`src/rtl/ps2_mouse_packet_rx_if.sv`:
```
// ps2_mouse_packet_rx_if
//   Control and result bus of the host-side PS/2 mouse receiver.
//   rx_en      : receive enable (from the host transmitter's tx_idle)
//   byte_valid : 1-cycle pulse, byte_data holds a good frame payload
//   byte_data  : last good received byte
//   frame_err  : 1-cycle pulse on parity/start/stop/timeout error
//   pkt_valid  : 1-cycle pulse, packet fields below were updated
//   buttons    : {middle,right,left}
//   dx, dy     : 9-bit two's complement movement
//   x_ovf/y_ovf: overflow flags from byte 0
//   dz         : wheel movement, present only when PS2_WHEEL_EN is defined
//   master : receiver side, slave : consumer side
interface ps2_mouse_packet_rx_if;
  logic       rx_en;
  logic       byte_valid;
  logic [7:0] byte_data;
  logic       frame_err;
  logic       pkt_valid;
  logic [2:0] buttons;
  logic [8:0] dx;
  logic [8:0] dy;
  logic       x_ovf;
  logic       y_ovf;
`ifdef PS2_WHEEL_EN
  logic [3:0] dz;
`endif

  modport master (
    input  rx_en,
    output byte_valid, byte_data, frame_err, pkt_valid,
           buttons, dx, dy, x_ovf, y_ovf
`ifdef PS2_WHEEL_EN
    , output dz
`endif
  );

  modport slave (
    output rx_en,
    input  byte_valid, byte_data, frame_err, pkt_valid,
           buttons, dx, dy, x_ovf, y_ovf
`ifdef PS2_WHEEL_EN
    , input dz
`endif
  );
endinterface

```
`src/rtl/ps2_mouse_packet_rx.sv`:
```
// ps2_mouse_packet_rx
//   Host-side PS/2 receive stage. Synchronizes and debounces PS2CLK, shifts
//   11-bit device-to-host frames (start, 8 data LSB first, odd parity, stop),
//   and assembles mouse packets into buttons/dx/dy/overflow outputs.
//   Optional build macro PS2_WHEEL_EN: 4-byte IntelliMouse packets, adds dz.
// Ports
//   CLK     : system clock, rising edge
//   RST     : asynchronous active-low reset
//   PS2CLK  : PS/2 clock line (asynchronous input)
//   PS2DATA : PS/2 data line
//   bus     : ps2_mouse_packet_rx_if.master (rx_en in, results out)
// Parameters
//   FILTER_LEN  : consecutive equal samples to accept a PS2CLK change (2..16)
//   TIMEOUT_CYC : idle CLK cycles inside a frame before it is aborted
module ps2_mouse_packet_rx #(
  parameter int unsigned FILTER_LEN  = 8,
  parameter int unsigned TIMEOUT_CYC = 100000
) (
  input  logic                   CLK,
  input  logic                   RST,
  input  logic                   PS2CLK,
  input  logic                   PS2DATA,
  ps2_mouse_packet_rx_if.master  bus
);
  localparam int unsigned FCW = (FILTER_LEN > 1) ? $clog2(FILTER_LEN) : 1;
  localparam int unsigned TCW = $clog2(TIMEOUT_CYC);
`ifdef PS2_WHEEL_EN
  localparam logic [1:0] LAST_IDX = 2'd3;
`else
  localparam logic [1:0] LAST_IDX = 2'd2;
`endif

  typedef enum logic [1:0] {IDLE, DATA, PARITY, STOP} state_e;

  logic           clk_s1_q, clk_s1_d, clk_s2_q, clk_s2_d;
  logic           dat_s1_q, dat_s1_d, dat_s2_q, dat_s2_d;
  logic           filt_q, filt_d;
  logic [FCW-1:0] fcnt_q, fcnt_d;
  logic           strobe;
  state_e         state_q, state_d;
  logic [2:0]     bit_q, bit_d;
  logic [7:0]     shift_q, shift_d;
  logic           par_q, par_d;
  logic [TCW-1:0] tcnt_q, tcnt_d;
  logic           byte_valid_q, byte_valid_d;
  logic [7:0]     byte_data_q, byte_data_d;
  logic           frame_err_q, frame_err_d;
  logic [1:0]     idx_q, idx_d;
  logic [7:0]     b0_q, b0_d, bx_q, bx_d;
  logic           pkt_valid_q, pkt_valid_d;
  logic [2:0]     buttons_q, buttons_d;
  logic [8:0]     dx_q, dx_d, dy_q, dy_d;
  logic           x_ovf_q, x_ovf_d, y_ovf_q, y_ovf_d;
  logic [7:0]     ybyte;
`ifdef PS2_WHEEL_EN
  logic [7:0]     by_q, by_d;
  logic [3:0]     dz_q, dz_d;
`endif

  always_comb begin
    clk_s1_d = PS2CLK;
    clk_s2_d = clk_s1_q;
    dat_s1_d = PS2DATA;
    dat_s2_d = dat_s1_q;

    // A level change is accepted on the FILTER_LEN-th consecutive differing
    // sample; the strobe fires in that same cycle for a 1->0 change only.
    filt_d = filt_q;
    fcnt_d = '0;
    strobe = 1'b0;
    if (clk_s2_q != filt_q) begin
      if (fcnt_q == FCW'(FILTER_LEN - 1)) begin
        filt_d = clk_s2_q;
        strobe = filt_q;
      end else begin
        fcnt_d = fcnt_q + 1'b1;
      end
    end

    state_d      = state_q;
    bit_d        = bit_q;
    shift_d      = shift_q;
    par_d        = par_q;
    tcnt_d       = tcnt_q;
    byte_valid_d = 1'b0;
    byte_data_d  = byte_data_q;
    frame_err_d  = 1'b0;
    if (!bus.rx_en) begin
      state_d = IDLE;
      tcnt_d  = '0;
    end else begin
      if (state_q == IDLE || strobe) tcnt_d = '0;
      else                           tcnt_d = tcnt_q + 1'b1;
      if (strobe) begin
        case (state_q)
          IDLE: if (!dat_s2_q) begin
            state_d = DATA;
            bit_d   = '0;
          end
          DATA: begin
            shift_d = {dat_s2_q, shift_q[7:1]};
            bit_d   = bit_q + 1'b1;
            if (bit_q == 3'd7) state_d = PARITY;
          end
          PARITY: begin
            par_d   = dat_s2_q;
            state_d = STOP;
          end
          default: begin
            state_d = IDLE;
            if ((^{shift_q, par_q}) && dat_s2_q) begin
              byte_valid_d = 1'b1;
              byte_data_d  = shift_q;
            end else begin
              frame_err_d = 1'b1;
            end
          end
        endcase
      end else if (state_q != IDLE && tcnt_d == TCW'(TIMEOUT_CYC - 1)) begin
        frame_err_d = 1'b1;
        state_d     = IDLE;
      end
    end

    idx_d       = idx_q;
    b0_d        = b0_q;
    bx_d        = bx_q;
    pkt_valid_d = 1'b0;
    buttons_d   = buttons_q;
    dx_d        = dx_q;
    dy_d        = dy_q;
    x_ovf_d     = x_ovf_q;
    y_ovf_d     = y_ovf_q;
`ifdef PS2_WHEEL_EN
    by_d  = by_q;
    dz_d  = dz_q;
    ybyte = by_q;
`else
    ybyte = byte_data_q;
`endif
    if (!bus.rx_en || frame_err_q) begin
      idx_d = '0;
    end else if (byte_valid_q) begin
      if (idx_q == 2'd0) begin
        // Bit 3 of byte 0 is always set; anything else is a resync drop.
        if (byte_data_q[3]) begin
          b0_d  = byte_data_q;
          idx_d = 2'd1;
        end
      end else if (idx_q == LAST_IDX) begin
        buttons_d   = b0_q[2:0];
        dx_d        = {b0_q[4], bx_q};
        dy_d        = {b0_q[5], ybyte};
        x_ovf_d     = b0_q[6];
        y_ovf_d     = b0_q[7];
`ifdef PS2_WHEEL_EN
        dz_d        = byte_data_q[3:0];
`endif
        pkt_valid_d = 1'b1;
        idx_d       = '0;
      end else if (idx_q == 2'd1) begin
        bx_d  = byte_data_q;
        idx_d = 2'd2;
      end else begin
`ifdef PS2_WHEEL_EN
        by_d  = byte_data_q;
        idx_d = 2'd3;
`else
        idx_d = '0;
`endif
      end
    end
  end

  always_ff @(posedge CLK or negedge RST) begin
    if (!RST) begin
      clk_s1_q     <= 1'b1;
      clk_s2_q     <= 1'b1;
      dat_s1_q     <= 1'b1;
      dat_s2_q     <= 1'b1;
      filt_q       <= 1'b1;
      fcnt_q       <= '0;
      state_q      <= IDLE;
      bit_q        <= '0;
      shift_q      <= '0;
      par_q        <= 1'b0;
      tcnt_q       <= '0;
      byte_valid_q <= 1'b0;
      byte_data_q  <= '0;
      frame_err_q  <= 1'b0;
      idx_q        <= '0;
      b0_q         <= '0;
      bx_q         <= '0;
      pkt_valid_q  <= 1'b0;
      buttons_q    <= '0;
      dx_q         <= '0;
      dy_q         <= '0;
      x_ovf_q      <= 1'b0;
      y_ovf_q      <= 1'b0;
`ifdef PS2_WHEEL_EN
      by_q         <= '0;
      dz_q         <= '0;
`endif
    end else begin
      clk_s1_q     <= clk_s1_d;
      clk_s2_q     <= clk_s2_d;
      dat_s1_q     <= dat_s1_d;
      dat_s2_q     <= dat_s2_d;
      filt_q       <= filt_d;
      fcnt_q       <= fcnt_d;
      state_q      <= state_d;
      bit_q        <= bit_d;
      shift_q      <= shift_d;
      par_q        <= par_d;
      tcnt_q       <= tcnt_d;
      byte_valid_q <= byte_valid_d;
      byte_data_q  <= byte_data_d;
      frame_err_q  <= frame_err_d;
      idx_q        <= idx_d;
      b0_q         <= b0_d;
      bx_q         <= bx_d;
      pkt_valid_q  <= pkt_valid_d;
      buttons_q    <= buttons_d;
      dx_q         <= dx_d;
      dy_q         <= dy_d;
      x_ovf_q      <= x_ovf_d;
      y_ovf_q      <= y_ovf_d;
`ifdef PS2_WHEEL_EN
      by_q         <= by_d;
      dz_q         <= dz_d;
`endif
    end
  end

  assign bus.byte_valid = byte_valid_q;
  assign bus.byte_data  = byte_data_q;
  assign bus.frame_err  = frame_err_q;
  assign bus.pkt_valid  = pkt_valid_q;
  assign bus.buttons    = buttons_q;
  assign bus.dx         = dx_q;
  assign bus.dy         = dy_q;
  assign bus.x_ovf      = x_ovf_q;
  assign bus.y_ovf      = y_ovf_q;
`ifdef PS2_WHEEL_EN
  assign bus.dz         = dz_q;
`endif
endmodule

```
`src/flat_wrapper.sv`:
```
// flat-port wrapper written by rule: the top's interface ports become plain ports
module ps2_mouse_packet_rx_flat 
#(
  parameter int unsigned FILTER_LEN  = 8,
  parameter int unsigned TIMEOUT_CYC = 100000
)
  (CLK, RST, PS2CLK, PS2DATA, bus_rx_en, bus_byte_valid, bus_byte_data, bus_frame_err, bus_pkt_valid, bus_buttons, bus_dx, bus_dy, bus_x_ovf, bus_y_ovf);
  ps2_mouse_packet_rx_if bus_i ();
  input  logic CLK;
  input  logic RST;
  input  logic PS2CLK;
  input  logic PS2DATA;
  input wire logic [$bits(bus_i.rx_en)-1:0] bus_rx_en;
  output wire logic [$bits(bus_i.byte_valid)-1:0] bus_byte_valid;
  output wire logic [$bits(bus_i.byte_data)-1:0] bus_byte_data;
  output wire logic [$bits(bus_i.frame_err)-1:0] bus_frame_err;
  output wire logic [$bits(bus_i.pkt_valid)-1:0] bus_pkt_valid;
  output wire logic [$bits(bus_i.buttons)-1:0] bus_buttons;
  output wire logic [$bits(bus_i.dx)-1:0] bus_dx;
  output wire logic [$bits(bus_i.dy)-1:0] bus_dy;
  output wire logic [$bits(bus_i.x_ovf)-1:0] bus_x_ovf;
  output wire logic [$bits(bus_i.y_ovf)-1:0] bus_y_ovf;
  assign bus_i.rx_en = bus_rx_en;
  assign bus_byte_valid = bus_i.byte_valid;
  assign bus_byte_data = bus_i.byte_data;
  assign bus_frame_err = bus_i.frame_err;
  assign bus_pkt_valid = bus_i.pkt_valid;
  assign bus_buttons = bus_i.buttons;
  assign bus_dx = bus_i.dx;
  assign bus_dy = bus_i.dy;
  assign bus_x_ovf = bus_i.x_ovf;
  assign bus_y_ovf = bus_i.y_ovf;
  ps2_mouse_packet_rx #(.FILTER_LEN(FILTER_LEN), .TIMEOUT_CYC(TIMEOUT_CYC)) u_core (.CLK(CLK), .RST(RST), .PS2CLK(PS2CLK), .PS2DATA(PS2DATA), .bus(bus_i));
endmodule
```
`config.mk`:
```
export PLATFORM = ihp-sg13g2
export DESIGN_NAME = ps2_mouse_packet_rx_flat
export DESIGN_NICKNAME = d
export VERILOG_FILES = /design/src/rtl/ps2_mouse_packet_rx_if.sv /design/src/rtl/ps2_mouse_packet_rx.sv /design/src/flat_wrapper.sv
export SDC_FILE = /design/constraint.sdc
export NUM_CORES = 1
export LEC_CHECK = 0
export ABC_CLOCK_PERIOD_IN_PS = 1700
export BUFFER_PORTS_ARGS = -buffer_cell sg13g2_buf_1
export CAP_MARGIN = 20
export CORE_UTILIZATION = 36
export DETAILED_ROUTE_END_ITERATION = 6
export PLACE_DENSITY = 0.59
export SLEW_MARGIN = 20
export SYNTH_ARGS = -nofsm -noshare
export SYNTH_HDL_FRONTEND = slang
export SYNTH_SLANG_ARGS = --single-unit
```
`constraint.sdc`:
```
create_clock -name CLK -period 1.7 [get_ports CLK]
set_clock_uncertainty 0.15 [all_clocks]
set_input_delay 0.34 -clock CLK [delete_from_list [all_inputs] [get_ports CLK]]
set_output_delay 0.34 -clock CLK [all_outputs]
set_load 0.05 [all_outputs]
```
==> results by group, run 1 <==
Run status
  – Outcome: complete, but fails checks
  – Failing checks: fanout limit

Critical path
  – Critical Path Source Type: flip-flop
  – Kind of critical path: flip-flop to flip-flop
  – Critical-path cell list: nand4_1 -> nor3_2 -> mux2_1 -> nor4_2 -> a221oi_1 -> or2_1
  – Crit-path max cell delay: 0.26 ns
  – CP bufs+invs: 0
  – CP Max Fanout: 5
  – Critical Path Sink Type: flip-flop
  – CP arrival: 1.61 ns
  – CP max-delay cell: nand4_1
  – Required @ worst endpoint: 1.73 ns
  – CP top delay family: simple AND/OR/NAND/NOR gates

Final layout
  – Diode count: 0
  – Layout cell share with drive strength beyond 1: 0.0758
  – Fill count: 1,074
  – Area Overhead vs Synth: 17.6%
  – Commonest non-fill, non-tap cell in the layout: dfrbpq_1
  – # nets final: 397
  – Most frequent cells in the layout: dfrbpq_1, buf_1, mux2_1, nor2_1, nand2_1
  – Finished Core Util: 0.438

Min path
  – Tightest Hold Check Type: flip-flop to flip-flop

Yosys
  – Syn avg cell area: 23.0 sq um
  – Synth unique cells: 31
  – Synth area leaders: dfrbpq_1, mux2_1, xnor2_1, nor2_1, xor2_1
  – Synth warn: 1
  – Dominant cell type by area after synthesis: dfrbpq_1
  – Cell Area, Synth: 7080 sq um
  – Share of the synthesized area in the top cell type: 0.623
  – Syn nets: 313
  – Sequential area share after synthesis: 0.623
  – Register bit count reported by yosys: 90
  – Mapped Cells: 308

Floorplanning
  – Die height: 175 um
  – Core ar.: 19,000 sq um
  – IO Count: 39
  – N_taps: 0
  – Initial core utilization: 0.372
  – Die W: 175 um
  – Die ar.: 30,700 sq um
  – Row cnt: 36

STA
  – Rel. slew slack: 0.902
  – Measured slew at the worst slew-check pin: 0.245 ns
  – Max Freq: 631 MHz
  – Finish-stage setup viols: 0
  – Final Max Tran Viols: 0
  – TNS Setup: 0 ns
  – Tmin final: 1.58 ns
  – Final period util: 0.932
  – Worst Slack Setup Final: 0.116 ns
  – Pins over their fanout limit: 1
  – Final Hold Viols: 0
  – RSZ-0062 raised after global routing: false

Pwr
  – Internal Power: 4.37 mW
  – Net Sw Frac: 0.141
  – Flop pwr share: 0.577
  – VDD IR max: 3710 uV
  – Leak Pwr: 725 nW
  – Power Dens Cells: 612 nW/um^2
  – Psw: 717 uW
  – Combinational Power Share: 0.017
  – Clock Power Share: 0.406

Clock tree
  – Reg clk slew, reported paths: 0.03 ns
  – H-Tree Depth: 4
  – Clock sinks: 90
  – Bufs on Longest Clock Path: 2
  – Num CTS Buffers: 17
  – TritonCTS clock tree: built
  – Worst skew pair latency: 0.30 ns
  – Post-CTS resize count: 0
  – Root Driver: buf_8

Run
  – Max-cap viol count: 0

Drt
  – Via/cell ratio: 6.15
  – Drt total wl: 10,500 um
  – Initial DRC count: 149
  – Routed WL per cell: 26.4 um
  – TritonRoute pass-1 iters: 4
  – Via count: 2,434
  – Routed Antenna Nets: 0
  – DRC viols: 0

Global routing
  – Largest net degree at the start of global routing: 17
  – GRT Total Usage: 0.0494
  – Antenna violations before repair: 0
  – First-pass GRT wire length: 17,000 um
  – Grt ovf: 0
  – Number of global-route vias before repair: 2,565

Placed design
  – GPL Wtd Cong: 0.462
  – HPWL Detailed: 7560 um
  – Number of port buffers: 38
  – Pre-CTS WS: 0.139 ns
flip-flops by register name, summed over array words and instances (netlist names), 2 cells and up:
signal	count
u_core.idx_q	2
u_core.bit_q	3
u_core.fcnt_q	3
u_core.bus.buttons	3
u_core.bus.dy	9
u_core.tcnt_q	17
u_core.bx_q	8
u_core.shift_q	8
u_core.bus.dx	9
u_core.b0_q	7
u_core.state_q	2
u_core.bus.byte_data	8
final timing paths:
kind	from	depth (start not counted)	endpoint	slack [ns]
max	u_core.tcnt_q[7]	6	u_core.state_q[1]	0.12
min	u_core.clk_s1_q	0	u_core.clk_s2_q	0.04
max reg2reg	u_core.tcnt_q[7]	6	u_core.state_q[1]	0.12
min reg2reg	u_core.clk_s1_q	0	u_core.clk_s2_q	0.04
max in group asynchronous	RST	3	u_core.shift_q[6]	0.81
min in group asynchronous	RST	2	u_core.state_q[0]	0.29
what timing repair did:
| item | in CTS | in global routing |
|---|---|---|
| hold buffers | 2 | 0 |
| setup buffers | 0 | 0 |
| hold endpoints to repair | 2 | 0 |
metal layers:
layer   global-route usage  vias up  wire (um)
Metal1                   -     1315          -
Metal2               0.124     1107       5590
Metal3              0.0788       12       4820
Metal4                   0        0         38
Metal5                   0        -          0
synthesized netlist by cell type:
| cell | n |
|---|---|
| and4_1 | 2 |
| nand2_1 | 18 |
| buf_1 | 3 |
| nor3_1 | 3 |
| buf_2 | 4 |
| buf_4 | 2 |
| nand4_1 | 7 |
| a21o_1 | 1 |
| and3_1 | 1 |
| xor2_1 | 12 |
| nand3b_1 | 2 |
| nand3_1 | 9 |
| mux2_1 | 57 |
| and2_1 | 3 |
| nor4_1 | 4 |
| nand2b_1 | 5 |
| a221oi_1 | 2 |
| or4_1 | 1 |
| nor2_1 | 27 |
| or2_1 | 2 |
| a21oi_1 | 6 |
| a22oi_1 | 1 |
| nor3_2 | 3 |
| dfrbpq_1 | 90 |
| nor4_2 | 2 |
| and3_2 | 1 |
| xnor2_1 | 16 |
| nor2b_1 | 4 |
| inv_1 | 9 |
| buf_8 | 1 |
| o21ai_1 | 10 |
per-stage QoR:
stage | total power [mW] | cells | cell area, sq um | hold WS [ns]
after floorplan | 3.00 | 308 | 7080 | 0.0336
after global placement | 3.05 | 371 | 7510 | 0.0363
after detailed placement | 3.05 | 371 | 7510 | 0.0359
after CTS | 5.13 | 396 | 8320 | 0.0446
after global routing | 5.22 | 396 | 8320 | 0.0492
final | 5.09 | 396 | 8320 | 0.0432
cell families (layout without fill, tap and decap cells):
logic type             after synthesis  in the layout  share of synthesized area
buffers and inverters               19            107                     0.0226
multiplexers                        57             57                      0.146
AO/OA/AOI/OAI                       20             20                     0.0279
AND/OR/NAND/NOR                     94             94                      0.123
flip-flops                          90             90                      0.623
XOR/XNOR                            28             28                     0.0574
area by class of cell:
type | count | area (sq um) | area share
sequential | 90 | 4410 | 0.530
timing repair buffer | 75 | 575 | 0.0691
inverter | 9 | 49.0 | 0.00589
multi-input combinational | 199 | 2510 | 0.301
clock buffer | 17 | 749 | 0.0900
clock inverter | 6 | 32.7 | 0.00392
power groups by stage:
stage	sequential [mW]	combinational [mW]	clock, mW
2_1_floorplan	2.96	0.0409	0
3_3_place_gp	2.96	0.0860	0
3_5_place_dp	2.96	0.0855	0
4_1_cts	2.94	0.0906	2.10
5_1_grt	2.94	0.104	2.18
6_report	2.94	0.0879	2.06
(Power assumes the default switching activity.)
==> run 2, diff against run 1 <==
Settings changed: CORE_MARGIN set to 25, GPL_ROUTABILITY_DRIVEN set to 1.
==> run 2 against run 1 <==
- the run still ends with fanout limit unresolved
- clock power barely moved
- sequential share of layout area down 0.29 points
- final cell count did not move
- die area increased by 18%
- core utilization rose by 0.24 points
- via count is 2.7% lower
==> results by group, run 2 (same netlist as run 1, synthesis figures left out) <==
STA
  – TNS Setup: 0 ns
  – Max Freq: 626 MHz
  – Measured slew at the worst slew-check pin: 0.244 ns
  – RSZ-0062 raised after global routing: false
  – Final period util: 0.940
  – Pins over their fanout limit: 1
  – Final Hold Viols: 0
  – Rel. slew slack: 0.903
  – Hold WS: 0.0422 ns
  – Tmin final: 1.60 ns
  – Finish-stage setup viols: 0
  – Final Max Tran Viols: 0

Drt
  – TritonRoute pass-1 iters: 5
  – Top layer in use: Metal4
  – Initial DRC count: 93
  – Metal3 WL: 4840 um
  – Drt total wl: 10,300 um
  – Via/cell ratio: 5.98
  – Routed WL per cell: 26.1 um
  – WL Metal4: 50 um
  – Routed Antenna Nets: 0
  – DRC viols: 0
  – Metal2 wire length: 5450 um
  – Via count: 2,368

Final layout
  – Biggest register: u_core.tcnt_q
  – Layout cell share with drive strength beyond 1: 0.0985
  – Most frequent cells in the layout: dfrbpq_1, mux2_1, buf_1, nor2_1, nand2_1
  – # nets final: 397
  – Diode count: 0
  – Area Overhead vs Synth: 18.3%
  – Max FFs per register: 17
  – Fill count: 1,095
  – Commonest non-fill, non-tap cell in the layout: dfrbpq_1

Min path
  – Tightest Hold Check Type: flip-flop to flip-flop
  – Hold path depth: 0

Placed design
  – GPL Wtd Cong: 0.504
  – HPWL Detailed: 7650 um
  – Number of port buffers: 38

Global routing
  – First-pass GRT wire length: 16,700 um
  – Largest net degree at the start of global routing: 17
  – Grt ovf: 0
  – Number of global-route vias before repair: 2,665
  – Antenna violations before repair: 0
  – GRT Total Usage: 0.0409

Critical path
  – CP Max Fanout: 6
  – Critical Path Sink Type: flip-flop
  – R2r worst-path depth: 6
  – Critical Path Source Type: flip-flop
  – Kind of critical path: flip-flop to flip-flop
  – Required @ worst endpoint: 1.72 ns
  – CP arrival: 1.62 ns

Clock tree
  – H-Tree Depth: 4
  – Root Driver: buf_8
  – Reg clk slew, reported paths: 0.03 ns
  – Bufs on Longest Clock Path: 2
  – Clock sinks: 90
  – Worst skew pair latency: 0.29 ns
  – Post-CTS resize count: 0
  – TritonCTS clock tree: built
  – Num CTS Buffers: 17

Floorplanning
  – N_taps: 0
  – Row cnt: 36
  – IO Count: 39
  – Initial core utilization: 0.372
  – Die ar.: 36,200 sq um
  – Die W: 190 um
  – Die height: 190 um
  – Core ar.: 19,000 sq um

Pwr
  – Power Dens Cells: 608 nW/um^2
  – Leak Pwr: 718 nW
  – Final Total Pwr: 5.09 mW
  – VDD IR max: 5050 uV

Run
  – Max-cap viol count: 0

Run status
  – Failing checks: fanout limit
  – Outcome: complete, but fails checks
## run 2: changes by cell type in the layout (fill, tap and decap cells not counted)
cell,before,now
buf_2,7,14
buf_1,66,57
buf_8,1,3
## run 2: report_power, final
group          internal, mW  switching, mW
logic                0.0389         0.0513
registers              2.92         0.0201
clock network          1.42          0.640
## run 2: worst max-delay path, cell delays in order (launching register included)
cell	delay (ns)
dfrbpq_1	0.23
nand4_1	0.25
nor3_2	0.20
mux2_1	0.21
nor4_2	0.21
a221oi_1	0.12
or2_1	0.12
## run 2: final timing paths
kind	start	endpoint	slack (ns)
max in group asynchronous	RST	u_core.bus.byte_data[2]	0.80
min	u_core.clk_s1_q	u_core.clk_s2_q	0.04
max	u_core.tcnt_q[6]	u_core.state_q[1]	0.10
min reg2reg	u_core.clk_s1_q	u_core.clk_s2_q	0.04
max reg2reg	u_core.tcnt_q[6]	u_core.state_q[1]	0.10
min in group asynchronous	RST	u_core.shift_q[7]	0.18
## run 2: final cells by class
type,count,area (sq um),area share
Timing Repair Buffer,75,621,0.0742
Clock buffer,17,749,0.0895
Multi-Input combinational cell,199,2510,0.300
Sequential cell,90,4410,0.527
Clock inverter,6,32.7,0.00390
Inverter,9,49.0,0.00585
## run 2: metrics by stage
stage	cell area, sq um	utilization	cells	setup WS, ns
floorplan	7080	-	308	0.265
global placement	7540	0.397	370	0.156
detailed placement	7540	0.397	370	0.103
CTS	8360	0.440	395	0.0874
global route	8370	0.440	396	0.00316
finish	8370	0.440	396	0.102
## run 2: per-layer routing
layer | vias up | global-route usage
Metal5 | - | 0
Metal4 | 0 | 0
Metal3 | 10 | 0.0688
Metal2 | 1042 | 0.0979
Metal1 | 1316 | -
## run 2: what timing repair did
action	in CTS	in global routing
setup buffers	0	1
hold endpoints to repair	2	0
hold buffers	2	0
setup endpoints to repair	0	1
